This run uses the IHP SG13G2 PDK with a modified .lib file. The gates' delay, capacitance and power values were changed, so the results differ from those of the original IHP SG13G2. The other PDK files (.lef, .gds, wire RC) are unchanged.

**src/rtl/tile_line_renderer.sv**
```systemverilog
// Tile-map line renderer: fetches glyph index, bitmap and palette for each pixel
// of one scanline and streams RGB332 colours into the inactive line buffer bank.
module tile_line_renderer #(
  parameter int LINE_PIXELS   = 512,
  parameter int LB_ADDR_WIDTH = 10
) (
  input  logic                     clk,
  input  logic                     rst_n,
  input  logic                     start,
  input  logic [8:0]               line_y,
  input  logic                     bank,
  output logic                     busy,
  output logic                     done,
  output logic                     overrun,
  output logic [11:0]              char_addr,
  input  logic [7:0]               char_data,
  output logic [11:0]              gfx_addr,
  input  logic [7:0]               gfx_data,
  output logic [9:0]               pal_addr,
  input  logic [7:0]               pal_data,
  output logic                     lb_we,
  output logic [LB_ADDR_WIDTH-1:0] lb_addr,
  output logic [7:0]               lb_data
);

  // state | meaning
  // IDLE  | waiting for start
  // RUN   | one glyph-map fetch per cycle, x = 0..LINE_PIXELS-1
  // DRAIN | 4 cycles while the fetch pipeline empties
  // DONE  | done pulse, back to IDLE
  typedef enum logic [1:0] {IDLE, RUN, DRAIN, DONE} state_t;

  localparam int         XW     = LB_ADDR_WIDTH - 1;
  localparam logic [8:0] X_LAST = 9'(LINE_PIXELS - 1);

  state_t     state;
  logic [8:0] x;
  logic [8:0] y_q;
  logic       bank_q;
  logic [1:0] drain_cnt;
  logic [8:0] x_c0, x_d1, x_d2, x_d3;
  logic       v0, v1, v2, v3;
  logic [7:0] glyph_d2;
  logic [1:0] pix;

  always_ff @(posedge clk) begin
    if (!rst_n) begin
      state     <= IDLE;
      x         <= '0;
      y_q       <= '0;
      bank_q    <= 1'b0;
      drain_cnt <= '0;
      busy      <= 1'b0;
      done      <= 1'b0;
      overrun   <= 1'b0;
      char_addr <= '0;
      x_c0      <= '0;
      v0        <= 1'b0;
    end else begin
      done <= 1'b0;
      v0   <= 1'b0;
      if (start && state != IDLE) overrun <= 1'b1;
      case (state)
        IDLE: begin
          if (start) begin
            y_q    <= line_y;
            bank_q <= bank;
            x      <= '0;
            busy   <= 1'b1;
            state  <= RUN;
          end
        end
        RUN: begin
          char_addr <= {y_q[8:3], x[8:3]};
          x_c0      <= x;
          v0        <= 1'b1;
          if (x == X_LAST) begin
            drain_cnt <= 2'd3;
            state     <= DRAIN;
          end else begin
            x <= x + 9'd1;
          end
        end
        DRAIN: begin
          if (drain_cnt == 2'd0) begin
            done  <= 1'b1;
            state <= DONE;
          end else begin
            drain_cnt <= drain_cnt - 2'd1;
          end
        end
        DONE: begin
          busy  <= 1'b0;
          state <= IDLE;
        end
        default: state <= IDLE;
      endcase
    end
  end

  // x and glyph travel with the memory latency so each palette lookup
  // belongs to the same pixel as its bitmap fetch.
  always_ff @(posedge clk) begin
    if (!rst_n) begin
      x_d1     <= '0;
      x_d2     <= '0;
      x_d3     <= '0;
      v1       <= 1'b0;
      v2       <= 1'b0;
      v3       <= 1'b0;
      glyph_d2 <= '0;
      lb_we    <= 1'b0;
      lb_addr  <= '0;
      lb_data  <= '0;
    end else begin
      x_d1     <= x_c0;
      v1       <= v0;
      x_d2     <= x_d1;
      v2       <= v1;
      glyph_d2 <= char_data;
      x_d3     <= x_d2;
      v3       <= v2;
      lb_we    <= v3;
      lb_addr  <= {bank_q, XW'(x_d3)};
      lb_data  <= pal_data;
    end
  end

  assign gfx_addr = {char_data, y_q[2:0], x_d1[2]};

  always_comb begin
    pix = gfx_data[7:6];
    case (x_d2[1:0])
      2'd0: pix = gfx_data[7:6];
      2'd1: pix = gfx_data[5:4];
      2'd2: pix = gfx_data[3:2];
      2'd3: pix = gfx_data[1:0];
      default: pix = gfx_data[7:6];
    endcase
  end

  assign pal_addr = {glyph_d2, pix};

endmodule

```
**config.mk**
```make
export PLATFORM = ihp-sg13g2
export DESIGN_NAME = tile_line_renderer
export DESIGN_NICKNAME = d
export VERILOG_FILES = /design/src/rtl/tile_line_renderer.sv
export SDC_FILE = /design/constraint.sdc
export NUM_CORES = 1
export LEC_CHECK = 0
export BUFFER_PORTS_ARGS = -buffer_cell sg13g2_buf_4
export CORE_ASPECT_RATIO = 0.75
export CORE_MARGIN = 22
export CORE_UTILIZATION = 40
export CTS_CLUSTER_SIZE = 6
export DETAILED_ROUTE_END_ITERATION = 7
export LIB_FILES = /design/modified/sg13g2_stdcell_typ_1p20V_25C.lib
export PLACE_DENSITY_LB_ADDON = 0.25
export SYNTH_ARGS = -nofsm -noshare
export SYNTH_HDL_FRONTEND = slang
export SYNTH_SLANG_ARGS = --single-unit
export TNS_END_PERCENT = 10
```
**constraint.sdc**
```tcl
create_clock -name clk -period 1.35 [get_ports clk]
set_input_delay 0.0675 -clock clk [delete_from_list [all_inputs] [get_ports clk]]
set_output_delay 0.0675 -clock clk [all_outputs]
set_load 0.02 [all_outputs]
```
**ihp-sg13g2_excerpts/config.mk**
```make
# From ihp-sg13g2/config.mk (excerpt)
# A value set with ?= is a default, which the design's own settings replace.
export DONT_USE_CELLS += \
sg13g2_lgcp_1 \
sg13g2_sighold \
sg13g2_slgcp_1 \
sg13g2_dfrbp_2
export MIN_ROUTING_LAYER    ?= Metal2
export MAX_ROUTING_LAYER    ?= Metal5
```
**ihp-sg13g2_excerpts/tech.lef**
```lef
# From ihp-sg13g2/lef/sg13g2_tech.lef (excerpt)
LAYER Metal2
  TYPE ROUTING ;
  DIRECTION VERTICAL ;
  PITCH 0.48 ;
  WIDTH 0.20 ;
END Metal2
LAYER Metal3
  TYPE ROUTING ;
  DIRECTION HORIZONTAL ;
  PITCH 0.42 ;
  WIDTH 0.20 ;
END Metal3
LAYER Metal4
  TYPE ROUTING ;
  DIRECTION VERTICAL ;
  PITCH 0.48 ;
  WIDTH 0.20 ;
END Metal4
LAYER Metal5
  TYPE ROUTING ;
  DIRECTION HORIZONTAL ;
  PITCH 0.42 ;
  WIDTH 0.20 ;
END Metal5
# From ihp-sg13g2/lef/sg13g2_stdcell.lef (excerpt)
SITE CoreSite
  CLASS CORE ;
  SIZE 0.48 BY 3.78 ;
END CoreSite
```
**ihp-sg13g2_excerpts/setRC.tcl**
```tcl
# From ihp-sg13g2/setRC.tcl (excerpt)
# kohm/um and pF/um, for estimates until the routed wires are extracted.
set_layer_rc -layer Metal2 -resistance 2.53519E-03 -capacitance 1.69121E-04
set_layer_rc -layer Metal3 -resistance 1.54329E-03 -capacitance 1.82832E-04
set_layer_rc -layer Metal4 -resistance 6.31424E-04 -capacitance 1.66454E-04
set_layer_rc -layer Metal5 -resistance 6.84051E-04 -capacitance 8.57431E-05
set_wire_rc -signal -resistance 2.07259E-03 -capacitance 1.73072E-04
set_wire_rc -clock -resistance 2.48603E-03 -capacitance 1.44812E-04
```
**ihp-sg13g2_excerpts/modified/cells.lib**
```liberty
/* Modified .lib (not the original IHP SG13G2 values) */
/* Excerpt of the modified library that the flow read. It holds, for a selection of cell families,
   the type with the most total area after synthesis of run 1. Some cells of the worst setup path
   after layout of run 1 are included. Delay tables are given for some arcs of that path, cut to the
   rows and columns near its slews and loads. Where several tables fit an arc's edges, the slowest
   sets its delay; tables that set no delay on this path are left out. Further tables are examples,
   with their first few index points only. Other cells, attributes and tables are omitted. */
/* /design/modified/sg13g2_stdcell_typ_1p20V_25C.lib (modified) */
library (sg13g2_stdcell_typ_1p20V_25C) {
  delay_model : table_lookup;
  capacitive_load_unit (1,pf);
  leakage_power_unit : "1pW";
  time_unit : "1ns";
  voltage_unit : "1V";
  nom_voltage : 1.2;
  power_lut_template (POWER_7x7ds1) {
    variable_1 : input_transition_time;
    variable_2 : total_output_net_capacitance;
  }
  lu_table_template (TIMING_DELAY_7x7ds1) {
    variable_1 : input_net_transition;
    variable_2 : total_output_net_capacitance;
  }
  power_lut_template (passive_POWER_7x1ds1) {
    variable_1 : input_transition_time;
  }
  cell (sg13g2_a21oi_1) {
    area : 9.072;
    cell_leakage_power : 77.8444;
    pin (Y) {
      direction : "output";
      function : "!((A1*A2)+B1)";
      timing () {
        related_pin : "A1";
        timing_sense : negative_unate;
        timing_type : combinational;
        cell_rise (TIMING_DELAY_7x7ds1) {
          index_1 ("0.0186, 0.0966");
          index_2 ("0.001, 0.0234");
          values ( \
            "0.03659, 0.139388", \
            "0.0566653, 0.164706" \
          );
        }
      }
    }
    pin (A1) {
      direction : "input";
      capacitance : 0.00229058;
      rise_capacitance : 0.0022693;
      fall_capacitance : 0.00231186;
    }
    pin (A2) {
      direction : "input";
      capacitance : 0.00231761;
      rise_capacitance : 0.00235282;
      fall_capacitance : 0.0022824;
    }
    pin (B1) {
      direction : "input";
      capacitance : 0.0021875;
      rise_capacitance : 0.00224109;
      fall_capacitance : 0.00213392;
    }
  }
  cell (sg13g2_and2_1) {
    area : 9.072;
    cell_leakage_power : 82.566;
    pin (X) {
      direction : "output";
      function : "(A*B)";
      internal_power () {
        related_pin : "B";
        rise_power (POWER_7x7ds1) {
          index_1 ("0.0186, 0.0966");
          index_2 ("0.001, 0.0234");
          values ( \
            "0.00691326, 0.00726933", \
            "0.00669515, 0.0070139" \
          );
        }
      }
    }
    pin (A) {
      direction : "input";
      capacitance : 0.0020849;
      rise_capacitance : 0.00208638;
      fall_capacitance : 0.00208341;
    }
    pin (B) {
      direction : "input";
      capacitance : 0.00207962;
      rise_capacitance : 0.00212339;
      fall_capacitance : 0.00203585;
    }
  }
  cell (sg13g2_and4_2) {
    area : 16.3296;
    pin (X) {
      direction : "output";
      function : "(A*B*C*D)";
      timing () {
        related_pin : "A";
        timing_sense : positive_unate;
        timing_type : combinational;
        cell_rise (TIMING_DELAY_7x7ds1) {
          index_1 ("0.0186, 0.0966");
          index_2 ("0.001, 0.0468");
          values ( \
            "0.0739804, 0.125724", \
            "0.0905975, 0.142455" \
          );
        }
      }
    }
    pin (A) {
      direction : "input";
      capacitance : 0.00194641;
      rise_capacitance : 0.00193926;
      fall_capacitance : 0.00195357;
    }
    pin (B) {
      direction : "input";
      capacitance : 0.00204392;
      rise_capacitance : 0.00207601;
      fall_capacitance : 0.00201183;
    }
    pin (C) {
      direction : "input";
      capacitance : 0.00204212;
      rise_capacitance : 0.00208181;
      fall_capacitance : 0.00200243;
    }
    pin (D) {
      direction : "input";
      capacitance : 0.00204762;
      rise_capacitance : 0.00209503;
      fall_capacitance : 0.00200022;
    }
  }
  cell (sg13g2_buf_1) {
    area : 7.2576;
    cell_leakage_power : 48.5395;
    pin (X) {
      direction : "output";
      function : "A";
      timing () {
        related_pin : "A";
        timing_sense : positive_unate;
        timing_type : combinational;
        cell_rise (TIMING_DELAY_7x7ds1) {
          index_1 ("0.0186, 0.0966");
          index_2 ("0.001, 0.0234");
          values ( \
            "0.0268385, 0.0622701", \
            "0.0448061, 0.0805831" \
          );
        }
      }
    }
    pin (A) {
      direction : "input";
      capacitance : 0.00156174;
      rise_capacitance : 0.00158198;
      fall_capacitance : 0.00154149;
    }
  }
  cell (sg13g2_dfrbpq_1) {
    area : 48.9888;
    cell_leakage_power : 296.099;
    pin (Q) {
      direction : "output";
      function : "IQ";
      timing () {
        related_pin : "CLK";
        timing_sense : non_unate;
        timing_type : rising_edge;
        cell_rise (TIMING_DELAY_7x7ds1) {
          index_1 ("0.0186, 0.0966");
          index_2 ("0.0234, 0.039");
          values ( \
            "0.112994, 0.135085", \
            "0.132448, 0.154598" \
          );
        }
      }
    }
    pin (CLK) {
      direction : "input";
      capacitance : 0.00271429;
      rise_capacitance : 0.00290996;
      fall_capacitance : 0.002486;
      internal_power () {
        rise_power (passive_POWER_7x1ds1) {
          index_1 ("0.0186, 0.0966");
          values ( \
            "0.0131457, 0.012686" \
          );
        }
      }
    }
    pin (D) {
      direction : "input";
      capacitance : 0.00139123;
      rise_capacitance : 0.00138134;
      fall_capacitance : 0.00140113;
    }
    pin (RESET_B) {
      direction : "input";
      capacitance : 0.00498493;
      rise_capacitance : 0.00499466;
      fall_capacitance : 0.00497681;
    }
    ff (IQ,IQN) {
      clear : "RESET_B'";
      clocked_on : "CLK";
      next_state : "D";
    }
  }
  cell (sg13g2_inv_1) {
    area : 5.4432;
    cell_leakage_power : 26.4613;
    pin (Y) {
      direction : "output";
      function : "!(A)";
      timing () {
        related_pin : "A";
        timing_sense : negative_unate;
        timing_type : combinational;
        cell_rise (TIMING_DELAY_7x7ds1) {
          index_1 ("0.0186, 0.0966, 0.174");
          index_2 ("0.001, 0.0234, 0.039");
          values ( \
            "0.0199478, 0.08235, 0.124293", \
            "0.0386384, 0.123558, 0.167172", \
            "0.0479755, 0.156199, 0.2049" \
          );
        }
      }
    }
    pin (A) {
      direction : "input";
      capacitance : 0.00298215;
      rise_capacitance : 0.00303597;
      fall_capacitance : 0.00292834;
    }
  }
  cell (sg13g2_mux4_1) {
    area : 38.1024;
    cell_leakage_power : 404.528;
    pin (X) {
      direction : "output";
      function : "(A0*(!S0*!S1))+(A1*(S0*!S1))+(A2*(!S0*S1))+(A3*(S0*S1))";
      timing () {
        related_pin : "A0";
        timing_sense : positive_unate;
        timing_type : combinational;
        cell_rise (TIMING_DELAY_7x7ds1) {
          index_1 ("0.0186, 0.0966, 0.174");
          index_2 ("0.001, 0.0234, 0.039");
          values ( \
            "0.0742462, 0.117275, 0.141557", \
            "0.0920408, 0.135142, 0.159433", \
            "0.106922, 0.150535, 0.174837" \
          );
        }
      }
    }
    pin (A0) {
      direction : "input";
      capacitance : 0.00228157;
      rise_capacitance : 0.00231722;
      fall_capacitance : 0.00224591;
    }
    pin (A1) {
      direction : "input";
      capacitance : 0.00226299;
      rise_capacitance : 0.00229645;
      fall_capacitance : 0.00222953;
    }
    pin (A2) {
      direction : "input";
      capacitance : 0.00228046;
      rise_capacitance : 0.0023147;
      fall_capacitance : 0.00224623;
    }
    pin (A3) {
      direction : "input";
      capacitance : 0.0023311;
      rise_capacitance : 0.00236438;
      fall_capacitance : 0.00229782;
    }
    pin (S0) {
      direction : "input";
      capacitance : 0.006764;
      rise_capacitance : 0.00806114;
      fall_capacitance : 0.00546686;
    }
    pin (S1) {
      direction : "input";
      capacitance : 0.0041148;
      rise_capacitance : 0.00416011;
      fall_capacitance : 0.0040695;
    }
  }
  cell (sg13g2_nand2_1) {
    area : 7.2576;
    cell_leakage_power : 39.8103;
    pin (Y) {
      direction : "output";
      function : "!(A*B)";
      internal_power () {
        related_pin : "B";
        rise_power (POWER_7x7ds1) {
          index_1 ("0.0186, 0.0966, 0.174");
          index_2 ("0.001, 0.0234");
          values ( \
            "0.00149616, 0.00160932", \
            "0.00137915, 0.00150491", \
            "0.00146838, 0.00145761" \
          );
        }
      }
    }
    pin (A) {
      direction : "input";
      capacitance : 0.00245304;
      rise_capacitance : 0.00248849;
      fall_capacitance : 0.00241759;
    }
    pin (B) {
      direction : "input";
      capacitance : 0.0025314;
      rise_capacitance : 0.00263163;
      fall_capacitance : 0.00243117;
    }
  }
  cell (sg13g2_nand4_1) {
    area : 10.8864;
    pin (Y) {
      direction : "output";
      function : "!(A*B*C*D)";
      timing () {
        related_pin : "D";
        timing_sense : negative_unate;
        timing_type : combinational;
        cell_fall (TIMING_DELAY_7x7ds1) {
          index_1 ("0.0186, 0.0966, 0.174");
          index_2 ("0.001, 0.0234, 0.039");
          values ( \
            "0.0622172, 0.195667, 0.287579", \
            "0.0815955, 0.217489, 0.309671", \
            "0.094875, 0.235077, 0.327663" \
          );
        }
      }
    }
    pin (A) {
      direction : "input";
      capacitance : 0.00244038;
      rise_capacitance : 0.0024671;
      fall_capacitance : 0.00241364;
    }
    pin (B) {
      direction : "input";
      capacitance : 0.00255879;
      rise_capacitance : 0.00264093;
      fall_capacitance : 0.00247664;
    }
    pin (C) {
      direction : "input";
      capacitance : 0.00257471;
      rise_capacitance : 0.00266766;
      fall_capacitance : 0.00248176;
    }
    pin (D) {
      direction : "input";
      capacitance : 0.00254944;
      rise_capacitance : 0.00265308;
      fall_capacitance : 0.00244581;
    }
  }
  cell (sg13g2_nor2_1) {
    area : 7.2576;
    cell_leakage_power : 43.1202;
    pin (Y) {
      direction : "output";
      function : "!(A+B)";
      timing () {
        related_pin : "A";
        timing_sense : negative_unate;
        timing_type : combinational;
        cell_rise (TIMING_DELAY_7x7ds1) {
          index_1 ("0.0186, 0.0966");
          index_2 ("0.001, 0.0234");
          values ( \
            "0.0348168, 0.143521", \
            "0.0544568, 0.169353" \
          );
        }
      }
    }
    pin (A) {
      direction : "input";
      capacitance : 0.00231092;
      rise_capacitance : 0.00228926;
      fall_capacitance : 0.00233258;
    }
    pin (B) {
      direction : "input";
      capacitance : 0.00221849;
      rise_capacitance : 0.00227451;
      fall_capacitance : 0.00216246;
    }
  }
  cell (sg13g2_o21ai_1) {
    area : 9.072;
    cell_leakage_power : 89.9144;
    pin (Y) {
      direction : "output";
      function : "!((A1+A2)*B1)";
      timing () {
        related_pin : "B1";
        timing_sense : negative_unate;
        timing_type : combinational;
        when : "(!A1 * A2)";
        cell_rise (TIMING_DELAY_7x7ds1) {
          index_1 ("0.0186, 0.0966, 0.174");
          index_2 ("0.001, 0.0234");
          values ( \
            "0.0251628, 0.0997085", \
            "0.0479923, 0.141366", \
            "0.0600118, 0.176112" \
          );
        }
      }
    }
    pin (A1) {
      direction : "input";
      capacitance : 0.00252866;
      rise_capacitance : 0.00259813;
      fall_capacitance : 0.00245919;
    }
    pin (A2) {
      direction : "input";
      capacitance : 0.00250545;
      rise_capacitance : 0.00264566;
      fall_capacitance : 0.00236525;
    }
    pin (B1) {
      direction : "input";
      capacitance : 0.00240722;
      rise_capacitance : 0.00247472;
      fall_capacitance : 0.00233973;
    }
  }
  cell (sg13g2_tiehi) {
    area : 7.2576;
    cell_leakage_power : 29.6137;
    pin (L_HI) {
      direction : "output";
      function : "1";
    }
  }
  cell (sg13g2_xnor2_1) {
    area : 14.5152;
    cell_leakage_power : 103.227;
    pin (Y) {
      direction : "output";
      function : "!(A^B)";
      timing () {
        related_pin : "A";
        timing_sense : non_unate;
        timing_type : combinational;
        cell_rise (TIMING_DELAY_7x7ds1) {
          index_1 ("0.0186, 0.0966, 0.174");
          index_2 ("0.001, 0.0234, 0.039");
          values ( \
            "0.0331816, 0.113713, 0.168572", \
            "0.0499821, 0.133336, 0.188416", \
            "0.0604188, 0.150284, 0.20584" \
          );
        }
      }
    }
    pin (A) {
      direction : "input";
      capacitance : 0.00416012;
      rise_capacitance : 0.00418469;
      fall_capacitance : 0.00413556;
    }
    pin (B) {
      direction : "input";
      capacitance : 0.00376535;
      rise_capacitance : 0.00378111;
      fall_capacitance : 0.00374959;
    }
  }
}
```
Results with the modified .lib:
* Yosys cells after proc, flatten, opt, wreduce, memory -nomap -nowiden
Cells that the tools add are included.
** Cells by class
- Eq/ne operators :: 12
- Reduce and logical (&&, ||, !) cells :: 14
- Add/subtract/negate cells :: 2
- Multiplexer cells :: 15
** Operators by type and width (count)
- 9-bit 2-to-1 mux :: 2
- 9-bit one-hot mux with 2 select lines :: 1
- 2-bit one-hot mux with 4 select lines :: 2
- 2-bit 2-to-1 mux :: 5
- 2-bit != test (second input constant) :: 5
- 9-bit by 1-bit adder with 9-bit output (second input constant) :: 1
- 9-bit equality test (second input constant) :: 1
- 3-bit AND reduction :: 3
- 2-bit equality test (second input constant) :: 4
- 2-bit nonzero test :: 4
- 2-bit logical NOT :: 3
- 2-bit AND reduction :: 3
- 2-bit by 1-bit equality test with 1-bit output (second input constant) :: 2
- 2-bit one-hot mux with 2 select lines :: 1
- 1-bit 2-to-1 mux :: 3
- 1-bit one-hot mux with 2 select lines :: 1
- 2-bit by 1-bit subtractor with 2-bit output (second input constant) :: 1
- 1-bit logical AND :: 1
** Storage, ports and cells
- Output and inout bits :: 56
- Bits of input ports :: 37
- Register bits after elaboration :: 105
- Word-level logic and storage cells :: 64

* Longest topological paths before layout
Gate-level depths: netlist of run 1.
- Word-level depth :: 3
- Gate-level depth with buffers :: 7
- Gate-level depth less buffers :: 5

* Least setup slack after synthesis of run 1
Ideal clock, no wire load.
- Path kind :: register to register
- From :: register x[1]
- To :: register x[0]
- Library setup time :: 65 ps
- Path buffers :: 0
- Arrival :: 563 ps
- Path slack :: 722 ps
- Required time :: 1285 ps
- Cell stages (with the launch flop) :: 6
- Clock period less this slack :: 628 ps
- Path through :: dfrbpq_1 -> and4_2 -> nand4_1 -> o21ai_1 -> nand4_1 -> o21ai_1
** Between the ends
- Longest elaborated chain between the ends :: 3
** Ends and longest elaborated chain
- from (decl) :: line 37 : logic [8:0] x;
- from (signal assigned) :: line 81 : x <= x + 9'd1;
- 9-bit equality test :: line 77 : if (x == X_LAST) begin
- 2-bit != test (no line)
- 3-bit AND reduction (no line)
Every way passes these cells.
A chain may end at the register's enable or synchronous reset.

* Final worst setup path of run 1
- From :: register x[0]
- To :: register x[0]
** Between the ends
- Longest elaborated chain between the ends :: 3
- Elaborated cells between the ends (all ways) :: 6
- Classes of those cells :: 1 x add/sub; 2 x eq/ne; 2 x mux; 1 x reduce/logical
** Ends and longest elaborated chain (line)
- 9-bit by 1-bit adder with 9-bit output / 9-bit equality test (equally long branches) :: 81, 77
- 9-bit 2-to-1 mux / 2-bit != test (equally long branches)
- 9-bit one-hot mux with 2 select lines / 3-bit AND reduction (equally long branches)
Several ways; a longest one is shown, not always the timed one. The select of a mux whose other input is x is not followed.

* The excerpt's cells in the synthesized netlist of run 1
** Instances and area
- dfrbpq_1 :: count 99, total area 4849.9 sq um
- and2_1 :: count 58, total area 526.2 sq um
- nand2_1 :: count 46, total area 333.8 sq um
- buf_1 :: count 33, total area 239.5 sq um
- a21oi_1 :: count 26, total area 235.9 sq um
- nor2_1 :: count 24, total area 174.2 sq um
- o21ai_1 :: count 11, total area 99.8 sq um
- inv_1 :: count 15, total area 81.6 sq um
- mux4_1 :: count 2, total area 76.2 sq um
- nand4_1 :: count 2, total area 21.8 sq um
- and4_2 :: count 1, total area 16.3 sq um
- xnor2_1 :: count 1, total area 14.5 sq um
- tiehi :: count 1, total area 7.3 sq um
- other types (8) :: count 21, total area 242.9 sq um
- total :: count 340, total area 6919.9 sq um

* Cell delays on the worst setup path of the routed design of run 1
Loads are pin plus wire capacitance. Wire resistance can move a delay away from a plain table lookup.
** Start of the path
- Path kind :: register to register
- Launch clock arrival :: 0.1206 ns
** Arc by arc
- dfrbpq_1 :: timing arc CLK to Q, edges rise to rise, wire delay to the input 0.0000 ns, input transition 0.0126 ns, load 0.0244 pF, arc delay 0.1126 ns
- and4_2 :: timing arc A to X, edges rise to rise, wire delay to the input 0.0006 ns, input transition 0.0536 ns, load 0.0179 pF, arc delay 0.1005 ns
- nand4_1 :: timing arc D to Y, edges rise to fall, wire delay to the input 0.0002 ns, input transition 0.0358 ns, load 0.0179 pF, arc delay 0.1676 ns
- o21ai_1 :: timing arc A1 to Y, edges fall to rise, wire delay to the input 0.0002 ns, input transition 0.1677 ns, load 0.0083 pF, arc delay 0.1608 ns
- nand4_1 :: timing arc D to Y, edges rise to fall, wire delay to the input 0.0000 ns, input transition 0.1194 ns, load 0.0029 pF, arc delay 0.0973 ns
- o21ai_1 :: timing arc B1 to Y, edges fall to rise, wire delay to the input 0.0000 ns, input transition 0.0560 ns, load 0.0052 pF, arc delay 0.0517 ns
** End of the path
- Arrival :: 0.8123 ns
- Required time :: 1.4005 ns
- Path slack :: 0.5882 ns

Results with the modified .lib:
==> results of run 1 <==
==> kinds of logic after synthesis <==
group	Yosys count	share of synthesized area (%)
other cells	1	0.105
flops	99	70.1
simple gates	139	16.7
xor+xnor	1	0.210
buf+inv	49	4.77
mux	2	1.10
compound gates	49	7.05
==> state kept, by name (all words and copies together) (netlist names) <==
name / cells
bank_q: 1
busy: 1
char_addr: 12
done: 1
drain_cnt: 2
glyph_d2: 8
lb_addr: 10
lb_data: 8
lb_we: 1
overrun: 1
state: 2
v0: 1
v1: 1
v2: 1
v3: 1
x: 9
x_c0: 3
x_d1: 9
x_d2: 9
x_d3: 9
y_q: 9
==> cell usage in the layout, fill, tap and decap left out <==
master	synthesis	routed
sg13g2_nand4_1	2	2
sg13g2_o21ai_1	11	11
sg13g2_dfrbpq_1	99	99
sg13g2_and2_1	58	58
sg13g2_a21oi_1	26	26
sg13g2_nor4_1	1	1
sg13g2_a22oi_1	6	6
sg13g2_and4_2	1	1
sg13g2_tiehi	1	99
sg13g2_buf_8	0	1
sg13g2_nor3_1	3	3
sg13g2_inv_1	15	28
sg13g2_dlygate4sd3_1	0	4
sg13g2_buf_16	0	16
sg13g2_nor2b_1	1	1
sg13g2_a221oi_1	6	6
sg13g2_nor2_1	24	24
sg13g2_xnor2_1	1	1
sg13g2_nand3_1	2	2
sg13g2_buf_1	33	20
sg13g2_nor3_2	1	1
sg13g2_mux4_1	2	2
sg13g2_buf_4	0	92
sg13g2_nand2_1	46	46
==> worst reg2reg max path: cells and delay by family (launching register included) <==
family	cells	stage delay (ns)
simple gates	3	0.37
compound gates	2	0.21
flops	1	0.11
==> power groups by stage <==
stage	sequential [mW]	clock, mW	combinational (mW)
2_1_floorplan	4.96	0	0.166
3_3_place_gp	4.94	0	0.381
3_5_place_dp	4.95	0	0.387
4_1_cts	4.93	3.05	0.388
5_1_grt	4.93	3.16	0.433
6_report	4.93	2.98	0.393
==> final cells by class <==
cell class	instances	area (µm²)	area share, %
tie cells	99	719	7.37
repair buffers	116	1550	15.9
clock buffers	17	749	7.69
multi-input cells	191	1730	17.8
inverters	15	81.6	0.838
clock inverters	13	70.8	0.726
flip-flops and latches	99	4850	49.7
==> Yosys cell counts <==
cell type / number
sg13g2_inv_1: 15
sg13g2_nor2_1: 24
sg13g2_tiehi: 1
sg13g2_nor4_1: 1
sg13g2_buf_2: 1
sg13g2_a22oi_1: 6
sg13g2_nor3_1: 3
sg13g2_nor3_2: 1
sg13g2_a221oi_1: 6
sg13g2_nor2b_1: 1
sg13g2_nand4_1: 2
sg13g2_xnor2_1: 1
sg13g2_mux4_1: 2
sg13g2_buf_1: 33
sg13g2_and2_1: 58
sg13g2_nand2_1: 46
sg13g2_o21ai_1: 11
sg13g2_a21oi_1: 26
sg13g2_and4_2: 1
sg13g2_dfrbpq_1: 99
sg13g2_nand3_1: 2
==> worst max-delay path by stage <==
stage / start / to / slack [ns]
6_report: x[0] / x[0] / 0.59
5_1_grt: x[1] / x[0] / 0.53
4_1_cts: x[1] / x[0] / 0.60
3_5_place_dp: x[0] / x[0] / 0.61
3_3_place_gp: x[0] / x[0] / 0.65
2_1_floorplan: x[1] / x[0] / 0.72
==> metrics by stage <==
stage          cell area, µm²  util, %
6_report                 9750     58.6
5_1_grt                  9750     58.6
4_1_cts                  9680     58.2
3_5_place_dp             8860     53.3
3_3_place_gp             8860     53.3
2_1_floorplan            7630        -
==> per-layer routing <==
layer | wire length, µm | GRT usage, % | vias to the layer above
Metal1 | - | - | 1483
Metal2 | 6430 | 13.6 | 1083
Metal3 | 4900 | 8.10 | 24
Metal4 | 180 | 0 | 0
Metal5 | 0 | 0 | -
==> implementation parameters, run 1 <==
Parameter                              Value

Final layout
  Layout overhead on the synthesized area    40.9%
  FILL cells    846
  Non-filler instance count after layout    550
  Share of layout cells above drive strength 1    20.2%
  Diodes inserted    0
  Number of nets at the end of the flow    between 500 and 600

Synth
  Library cell occupying the most area in the post-synthesis netlist    sg13g2_dfrbpq_1
  Sequential share of the synthesized area    70.1%
  Largest cells by area after synthesis    sg13g2_dfrbpq_1 (70%), sg13g2_and2_1 (7.6%), sg13g2_nand2_1 (4.8%)
  Synth Instances    340
  Synth warnings    1
  Count of different cell masters after synthesis    21
  Count of state elements after synthesis    99
  Netlist Area Pre-Place    about 7000 µm²
  Top cell type's share of synthesized area    between 70% and 80%
  Synthesized area per cell    20.4 µm²

Floorplanning
  Number of well taps    0
  Std-Cell Core Area    16,600 µm²
  Row count    29
  Height of the die    158 µm
  Initial core utilization    41.6%
  Floorplan die width    196 µm
  Number of primary I/O pins    93
  Die area    around 31,000 µm²

Timing
  Final count of hold timing violations    0
  PnR worst setup slack    around 0.59 ns
  Hold slack    0.0217 ns
  Tightest Pin Transition    between 0.15 and 0.2 ns
  Final clock skew    between 0.004 and 0.005 ns
  Unrepaired setup endpoints after global routing    no
  Final worst path period share    56.4%
  Max Fclk    1310 MHz
  Clock period minus final worst setup slack    ~0.76 ns
  Setup TNS    0 ns
  Max-fanout violation count    1
  Slew HR    just over 90%
  Final Setup Violations    0
  Final Slew Violations    0

Pwr
  Static Leakage    257 nW
  Part of the total power dissipated in combinational logic    4.7%
  Reported net switching power    0.980 mW
  Clock power frac    35.9%
  P per Cell Area    between 800 and 900 nW/µm²
  Post-route total power    8.30 mW
  Flop pwr share    59.4%
  Internal power component    7.32 mW
  Largest vdd supply drop    0.0326 V
  Net switching share of the total power    11.8%

Global route
  Final global-route overflow total    0
  Antenna violations before repair    0
  Global-route wire length before repair    17,900 µm
  Number of global-route vias before repair    roughly 2,700
  Overall Global Routing Usage    5.25%
  Pin count of the biggest net entering global routing    17

Clock tree
  Number of buffers inserted during clock tree synthesis    17
  Htree depth    4
  Master cell of the clock root buffer    sg13g2_buf_8
  Maximum buffer depth of the clock tree    2
  Resized Gates After CTS    0
  Clk Latency, worst-skew pair    between 0.1 and 0.15 ns
  Clk slew on worst S/H paths    roughly 0.01 ns
  TritonCTS clock tree    built
  Post-CTS Repair Setup Buffers    0
  Hold buffer count at cts    0
  Sinks on the clock net    99

Setup path
  Start-to-end type of the worst setup path    flop to flop
  Arrival time reported for the critical path endpoint    0.81 ns
  Critical path's largest stage delay    about 0.17 ns
  Highest-delay cell along the critical path    sg13g2_nand4_1
  Category of the worst setup path capture point    flop
  Cell chain of the critical path    and4_2, nand4_1, o21ai_1, nand4_1, o21ai_1
  Bufs and invs on worst path    0
  Worst path required time    around 1.4 ns
  Worst path depth    5
  Worst r2r path cells    5
  Slack of the worst reg-to-reg path    roughly 0.59 ns
  Top cell family by delay on the critical path    simple AND/OR/NAND/NOR gates
  Reg-to-reg endpoint    x[0]
  Max FO, Critical Path    6
  Start of the worst register-to-register path    x[0]
  Startpoint class of the critical path    flop

Placed design
  Count of input and output buffers    92
  # placed instances    516
  DP HPWL    9120 µm
  Pre-CTS worst setup slack    0.606 ns
  Routability congestion estimate from global placement    0.560

Drt
  Detailed-route via count    2,590
  Number of vias per cell after detailed routing    around 4.7
  Average wire per standard cell    around 21 µm
  Remaining antenna violation count    0
  Final wirelength    11,500 µm
  Detailed Route Iter0 Violations    63
  Drt drc    0
  Number of iterations in the first detailed-routing pass    4

Worst hold path
  Worst hold path type    input port to flop
  Hold path depth    2
  Launch instance of the worst min-delay path    pal_data[1]
  Endpoint of the worst hold path    lb_data[1]

Status
  Result of the run    finished with violations
  Violated checks    max-fanout violations

Flow run
  Number of maximum-capacitance violations    0
No activity file was read; power rests on OpenSTA's default activity.
==> run 2: changes to the inputs <==
--- a/config.mk
+++ b/config.mk
@@ -5,6 +5,7 @@
 export SDC_FILE = /design/constraint.sdc
 export NUM_CORES = 1
 export LEC_CHECK = 0
+export ABC_AREA = 1
 export BUFFER_PORTS_ARGS = -buffer_cell sg13g2_buf_4
 export CORE_ASPECT_RATIO = 0.75
 export CORE_MARGIN = 22
==> constraint.sdc (replaced) <==
create_clock -name clk -period 0.8 [get_ports clk]
set_input_delay 0.04 -clock clk [delete_from_list [all_inputs] [get_ports clk]]
set_output_delay 0.04 -clock clk [all_outputs]
set_load 0.02 [all_outputs]
Results with the modified .lib:
==> run 2 against run 1 <==
  * The flow still finishes with violations (max-fanout violations)
  * Critical path depth grew 3
  * First-iteration DRC count shrank 13%
  * Utilization decreased by 0.51 points
  * Design area up 2.9%
  * Global-route usage increased by 0.20 points
  * Sequential power up 74%
  * Worst hold slack improved by 0.0058 ns
  * Synthesized area up 0.76%
  * Sequential share of layout area decreased by 1.4 points
  * Clock power grew 70%
  * Clock skew shrank 0.00076 ns
  * Maximum frequency up 10%
==> implementation parameters, run 2 <==
Parameter                              Value

Final layout
  Most flop-heavy register    char_addr (unchanged)
  Non-filler instance count after layout    579 (was 550)
  Diodes inserted    0 (unchanged)
  Core utilization of the finished layout    58.1% (was 58.6%)
  Largest regs    char_addr: 12 flops, lb_addr: 10 flops (unchanged)
  Layout overhead on the synthesized area    43.8% (was 40.9%)
  Number of nets at the end of the flow    605 (was 576)
  Number of flip-flops under the largest register name    12 (unchanged)
  Most frequent cells in the layout    sg13g2_dfrbpq_1 (99), sg13g2_tiehi (99), sg13g2_buf_4 (92) (unchanged)
  Share of layout cells above drive strength 1    21.6% (was 20.2%)
  FILL cells    878 (was 846)

Timing
  Slew HR    95.3% (was 93.3%)
  Unrepaired setup endpoints after global routing    no (unchanged)
  Final Setup Violations    0 (unchanged)
  Final Slew Violations    0 (unchanged)
  Final clock skew    0.00398 ns (was 0.00474 ns)
  Max-fanout violation count    1 (unchanged)
  Final count of hold timing violations    0 (unchanged)
  Tightest Pin Transition    0.117 ns (was 0.168 ns)
  Final worst path period share    86.2% (was 56.4%)
  Clock period minus final worst setup slack    0.690 ns (was 0.762 ns)
  Setup TNS    0 ns (unchanged)
  Max Fclk    1450 MHz (was 1310 MHz)

Drt
  Final wirelength    11,800 µm (was 11,500 µm)
  Number of vias per cell after detailed routing    4.60 (was 4.71)
  Detailed-route via count    2,662 (was 2,590)
  Number of iterations in the first detailed-routing pass    4 (unchanged)
  Drt drc    0 (unchanged)
  Detailed Route Iter0 Violations    55 (was 63)
  Remaining antenna violation count    0 (unchanged)
  Average wire per standard cell    20.3 µm (was 20.9 µm)

Pwr
  Internal power component    12.7 mW (was 7.32 mW)
  Reported net switching power    1.87 mW (was 0.980 mW)
  Static Leakage    270 nW (was 257 nW)
  Largest vdd supply drop    0.0191 V (was 0.0326 V)
  Post-route total power    14.6 mW (was 8.30 mW)
  P per Cell Area    1460 nW/µm² (was 852 nW/µm²)
  Clock power frac    34.6% (was 35.9%)
  Flop pwr share    58.6% (was 59.4%)
  Net switching share of the total power    12.8% (was 11.8%)
  Part of the total power dissipated in combinational logic    6.8% (was 4.7%)

Floorplanning
  Initial core utilization    40.4% (was 41.6%)
  Number of well taps    0 (unchanged)
  Std-Cell Core Area    17,300 µm² (was 16,600 µm²)
  Die area    31,100 µm² (was 30,900 µm²)
  Height of the die    158 µm (about the same)
  Floorplan die width    196 µm (about the same)
  Number of primary I/O pins    93 (unchanged)
  Row count    30 (was 29)

Placed design
  # placed instances    532 (was 516)
  Count of input and output buffers    92 (unchanged)
  DP HPWL    8970 µm (was 9120 µm)
  Routability congestion estimate from global placement    0.572 (was 0.560)

Status
  Result of the run    finished with violations (unchanged)
  Violated checks    max-fanout violations (unchanged)

Clock tree
  Clk slew on worst S/H paths    0.01 ns (about the same)
  Clk Latency, worst-skew pair    0.13 ns (was 0.12 ns)
  Master cell of the clock root buffer    sg13g2_buf_8 (unchanged)
  TritonCTS clock tree    built (unchanged)
  Maximum buffer depth of the clock tree    2 (unchanged)
  Htree depth    4 (unchanged)
  Sinks on the clock net    99 (unchanged)
  Post-CTS Repair Setup Buffers    0 (unchanged)
  Number of buffers inserted during clock tree synthesis    17 (unchanged)

Setup path
  Reg-to-reg endpoint    x[3] (was x[0])
  Start of the worst register-to-register path    x[1] (was x[0])
  Startpoint class of the critical path    flop (unchanged)
  Start-to-end type of the worst setup path    flop to flop (unchanged)
  Worst path required time    0.86 ns (was 1.40 ns)
  Arrival time reported for the critical path endpoint    0.75 ns (was 0.81 ns)
  Slack of the worst reg-to-reg path    0.11 ns (was 0.59 ns)
  Max FO, Critical Path    6 (unchanged)
  Category of the worst setup path capture point    flop (unchanged)
  Worst r2r path cells    8 (was 5)
  Worst setup path startpoint    x[1] (was x[0])

Synth
  Synth warnings    1 (unchanged)
  Count of state elements after synthesis    99 (unchanged)
  Netlist Area Pre-Place    6970 µm² (was 6920 µm²)
  Most used flip-flop cell after synthesis    sg13g2_dfrbpq_1 (unchanged)
  Synthesized area per cell    19.9 µm² (was 20.4 µm²)
  Sequential share of the synthesized area    69.6% (was 70.1%)
  Count of different cell masters after synthesis    22 (was 21)
  Library cell occupying the most area in the post-synthesis netlist    sg13g2_dfrbpq_1 (unchanged)
  Most common cell in the synthesized netlist    sg13g2_dfrbpq_1 (unchanged)
  Largest cells by area after synthesis    sg13g2_dfrbpq_1 (70%), sg13g2_and2_1 (6.0%), sg13g2_a21oi_1 (3.9%) (was sg13g2_dfrbpq_1 (70%), sg13g2_and2_1 (7.6%), sg13g2_nand2_1 (4.8%))
  Ranking of synthesized cells by instance count    sg13g2_dfrbpq_1 (99), sg13g2_and2_1 (46), sg13g2_inv_1 (38), sg13g2_buf_1 (31), sg13g2_a21oi_1 (30) (was sg13g2_dfrbpq_1 (99), sg13g2_and2_1 (58), sg13g2_nand2_1 (46), sg13g2_buf_1 (33), sg13g2_a21oi_1 (26))
  Top cell type's share of synthesized area    69.6% (was 70.1%)
  Synth Instances    351 (was 340)

Global route
  Antenna violations before repair    0 (unchanged)
  Final global-route overflow total    0 (unchanged)
  Pin count of the biggest net entering global routing    17 (unchanged)
  Global-route wire length before repair    18,800 µm (was 17,900 µm)
  Overall Global Routing Usage    5.45% (was 5.25%)
  Number of global-route vias before repair    2,866 (was 2,722)

Worst hold path
  Hold path depth    3 (was 2)
  Worst hold path type    input port to flop (unchanged)
  Launch instance of the worst min-delay path    start (was pal_data[1])
  Endpoint of the worst hold path    overrun (was lb_data[1])

Flow run
  Number of maximum-capacitance violations    0 (unchanged)
run 2: kinds of logic after synthesis:
| family | Yosys count | share of synthesized area [%] |
|---|---|---|
| flip-flops | 99 | 69.6 |
| buffers and inverters | 75 | 7.16 |
| other | 1 | 0.104 |
| AND/OR/NAND/NOR | 110 | 13.8 |
| AO/OA/AOI/OAI | 66 | 9.34 |
run 2: cell type report:
class                      count  area [µm²]  share of cell area, %
tie                           99         719                   7.16
sequential                    99        4850                   48.4
clock inverter                13        70.8                  0.706
multi-input combinational    176        1620                   16.1
inverter                      42         236                   2.35
clock buffer                  17         749                   7.47
timing repair buffer         133        1790                   17.8
run 2: metrics by stage:
| step | setup WS, ns | area, µm² | hold slack (ns) |
|---|---|---|---|
| detailed placement | 0.109 | 8930 | 0.119 |
| CTS | 0.108 | 10000 | 0.000105 |
| finish | 0.110 | 10000 | 0.0275 |
| floorplan | 0.218 | 7680 | 0.0858 |
| global placement | 0.121 | 8930 | 0.118 |
| global route | 0.0290 | 10000 | 0.0193 |
run 2: how the worst max path moves through the flow:
stage / endpoint / slack [ns] / cells after the start
6_report: x[3] / 0.11 / 8
5_1_grt: x[0] / 0.03 / 8
4_1_cts: x[3] / 0.11 / 8
3_5_place_dp: x[2] / 0.11 / 8
3_3_place_gp: x[1] / 0.12 / 8
2_1_floorplan: x[4] / 0.22 / 8
run 2: timing repair:
item,CTS,global route
gates resized for setup,0,0
hold endpoints to repair,16,1
hold buffers,16,1
run 2: per-layer routing:
metal | part of all wire, % | wire length [µm] | track usage (%) | vias up
Metal5 | 0 | 0 | 0 | -
Metal2 | 57 | 6690 | 14.3 | 1107
Metal4 | 0.63 | 74 | 0 | 0
Metal3 | 43 | 5010 | 8.33 | 14
Metal1 | - | - | - | 1541
run 2: critical path, cell delays in order (launching register included):
cell             delay [ns]
sg13g2_dfrbpq_1        0.10
sg13g2_and3_1          0.07
sg13g2_nand4_1         0.11
sg13g2_nor2b_2         0.07
sg13g2_nand3_1         0.06
sg13g2_nand2_2         0.04
sg13g2_buf_1           0.07
sg13g2_nand3_1         0.06
sg13g2_a21oi_2         0.05
run 2: power by group through the flow:
| stage | clock, mW | sequential (mW) | combinational [mW] |
|---|---|---|---|
| 4_1_cts | 5.16 | 8.56 | 0.996 |
| 3_5_place_dp | 0 | 8.60 | 0.932 |
| 2_1_floorplan | 0 | 8.63 | 0.423 |
| 5_1_grt | 5.34 | 8.58 | 1.09 |
| 3_3_place_gp | 0 | 8.59 | 0.921 |
| 6_report | 5.06 | 8.56 | 0.987 |
==> run 3: changes to the inputs <==
--- a/config.mk
+++ b/config.mk
@@ -5,7 +5,7 @@
 export SDC_FILE = /design/constraint.sdc
 export NUM_CORES = 1
 export LEC_CHECK = 0
-export ABC_AREA = 1
+export ABC_AREA = 0
 export BUFFER_PORTS_ARGS = -buffer_cell sg13g2_buf_4
 export CORE_ASPECT_RATIO = 0.75
 export CORE_MARGIN = 22
==> constraint.sdc (replaced) <==
create_clock -name clk -period 0.9 [get_ports clk]
set_input_delay 0.045 -clock clk [delete_from_list [all_inputs] [get_ports clk]]
set_output_delay 0.045 -clock clk [all_outputs]
set_load 0.02 [all_outputs]
Results with the modified .lib:
==> run 3 against run 2 <==
  * The flow still finishes with violations (max-fanout violations)
  * Flip-flop and latch count unchanged
  * Via count decreased by 0.71%
  * Register-to-register slack improved by 0.04 ns
  * Combinational power decreased by 36%
  * Total power decreased by 15%
  * Clock skew increased by 0.0029 ns
  * Global-route usage decreased by 0.12 points
  * Critical path type unchanged
  * Largest cell class unchanged
  * Highest routed layer unchanged
==> implementation parameters, run 3 (synthesized netlist as in run 1, its figures left out) <==
Parameter                              Value

Status
  Result of the run    finished with violations (unchanged)
  Violated checks    max-fanout violations (unchanged)

Clock tree
  Sinks on the clock net    99 (unchanged)
  Clk Latency, worst-skew pair    0.12 ns (was 0.13 ns)
  Htree depth    4 (unchanged)
  TritonCTS clock tree    built (unchanged)
  Number of buffers inserted during clock tree synthesis    17 (unchanged)
  Clk slew on worst S/H paths    0.01 ns (about the same)
  Maximum buffer depth of the clock tree    2 (unchanged)
  Hold buffer count at cts    16 (unchanged)
  Post-CTS Repair Setup Buffers    0 (unchanged)
  Master cell of the clock root buffer    sg13g2_buf_8 (unchanged)
  Resized Gates After CTS    0 (unchanged)

Timing
  Tightest Pin Transition    0.160 ns (was 0.117 ns)
  Final count of hold timing violations    0 (unchanged)
  PnR worst setup slack    0.155 ns (was 0.110 ns)
  Max Fclk    1340 MHz (was 1450 MHz)
  Setup TNS    0 ns (unchanged)
  Final clock skew    0.00691 ns (was 0.00398 ns)
  Unrepaired setup endpoints after global routing    no (unchanged)
  Max-fanout violation count    1 (unchanged)
  Slew HR    93.6% (was 95.3%)
  Final Slew Violations    0 (unchanged)
  Final worst path period share    82.8% (was 86.2%)
  Final Setup Violations    0 (unchanged)
  Clock period minus final worst setup slack    0.745 ns (was 0.690 ns)

Pwr
  Largest vdd supply drop    0.0118 V (was 0.0191 V)
  Static Leakage    253 nW (was 270 nW)
  P per Cell Area    1250 nW/µm² (was 1460 nW/µm²)

Floorplanning
  Row count    29 (was 30)
  Number of primary I/O pins    93 (unchanged)
  Height of the die    158 µm (about the same)
  Die area    30,900 µm² (was 31,100 µm²)
  Initial core utilization    41.6% (was 40.4%)
  Std-Cell Core Area    16,600 µm² (was 17,300 µm²)
  Floorplan die width    196 µm (about the same)
  Number of well taps    0 (unchanged)

Global route
  Overall Global Routing Usage    5.33% (was 5.45%)
  Pin count of the biggest net entering global routing    17 (unchanged)
  Final global-route overflow total    0 (unchanged)
  Global-route wire length before repair    18,400 µm (was 18,800 µm)
  Number of global-route vias before repair    2,835 (was 2,866)
  Antenna violations before repair    0 (unchanged)

Drt
  Metal4 wirelength from detailed routing    91 µm (was 74 µm)
  Drt drc    0 (unchanged)
  Wire length the detailed router placed on Metal2    6430 µm (was 6690 µm)
  Number of vias per cell after detailed routing    4.69 (was 4.60)
  Remaining antenna violation count    0 (unchanged)
  Detailed Route Iter0 Violations    53 (was 55)
  Average wire per standard cell    20.3 µm (about the same)
  Detailed-route via count    2,643 (was 2,662)
  Wire length on Metal3    4950 µm (was 5010 µm)
  Number of iterations in the first detailed-routing pass    4 (unchanged)
  Final wirelength    11,500 µm (was 11,800 µm)

Placed design
  Placed instance area    8880 µm² (was 8930 µm²)
  Pre-CTS worst setup slack    0.162 ns (was 0.109 ns)
  DP HPWL    8810 µm (was 8970 µm)
  Routability congestion estimate from global placement    0.559 (was 0.572)
  Count of input and output buffers    92 (unchanged)

Final layout
  Diodes inserted    0 (unchanged)
  Post-route design area    9960 µm² (was 10,000 µm²)
  Most flop-heavy register    char_addr (unchanged)
  Most frequent cells in the layout    sg13g2_dfrbpq_1 (99), sg13g2_tiehi (99), sg13g2_buf_4 (92) (unchanged)
  Layout overhead on the synthesized area    43.9% (was 43.8%)
  Largest regs    char_addr: 12 flops, lb_addr: 10 flops (unchanged)
  Number of nets at the end of the flow    590 (was 605)
  Number of flip-flops under the largest register name    12 (unchanged)
  Share of layout cells above drive strength 1    19.7% (was 21.6%)

Setup path
  Slack of the worst reg-to-reg path    0.15 ns (was 0.11 ns)
  Category of the worst setup path capture point    flop (unchanged)
  Max FO, Critical Path    6 (unchanged)
  Worst path required time    0.95 ns (was 0.86 ns)
  Arrival time reported for the critical path endpoint    0.79 ns (was 0.75 ns)
  Startpoint class of the critical path    flop (unchanged)
  Worst r2r path cells    5 (was 8)
  Start-to-end type of the worst setup path    flop to flop (unchanged)

Flow run
  Number of maximum-capacitance violations    0 (unchanged)

Worst hold path
  Hold path depth    2 (was 3)
  Worst hold path type    input port to flop (unchanged)
## run 3: changes by cell type in the layout (fill, tap and decap cells not counted), moves of 4 or more
cell,change
sg13g2_inv_1,-23
sg13g2_nand2_1,+23
sg13g2_nand3_1,-20
sg13g2_nor2_1,+17
sg13g2_and2_1,+12
sg13g2_o21ai_1,-10
sg13g2_a21oi_2,-7
sg13g2_a221oi_1,+6
sg13g2_a21oi_1,-4
sg13g2_inv_2,-4
## run 3: through the flow
stage                     util (%)  cells  power, mW  hold slack, ns
after floorplan                  -    438       7.69          0.0908
after global placement        53.4    518       7.99           0.124
after detailed placement      53.4    518       8.00           0.124
after CTS                     59.9    564       12.6         0.00850
after global routing          59.9    564       12.8          0.0111
final                         59.9    564       12.5          0.0192
## run 3: worst paths after layout
check / startpoint / end
max: x[0] / x[0]
min: rst_n / x_d1[4]
max reg2reg: x[0] / x[0]
min reg2reg: x_d1[1] / x_d2[1]
## run 3: cell type report
cell class,count,area [µm²]
Inverter,15,81.6
Timing Repair Buffer,130,1760
Clock inverter,13,70.8
Multi-Input combinational cell,191,1730
Sequential cell,99,4850
Clock buffer,17,749
Fill cell,829,6670
Tie cell,99,719
## run 3: power by group
group	total (mW)	switching [mW]	internal, mW
sequential	7.39	0.0370	7.35
clock	4.46	1.14	3.32
combinational	0.632	0.286	0.345
total	12.5	1.47	11.0
## run 3: critical path, stage by stage (launching register included)
cell,delay (ns)
sg13g2_dfrbpq_1,0.11
sg13g2_and4_2,0.10
sg13g2_nand4_1,0.16
sg13g2_o21ai_1,0.16
sg13g2_nand4_1,0.10
sg13g2_o21ai_1,0.05
## run 3: routing by layer
metal	GRT usage [%]	part of all wire, %	vias up
Metal4	0	0.79	0
Metal3	8.43	43	19
Metal5	0	0	-
Metal1	-	-	1512
Metal2	13.6	56	1112
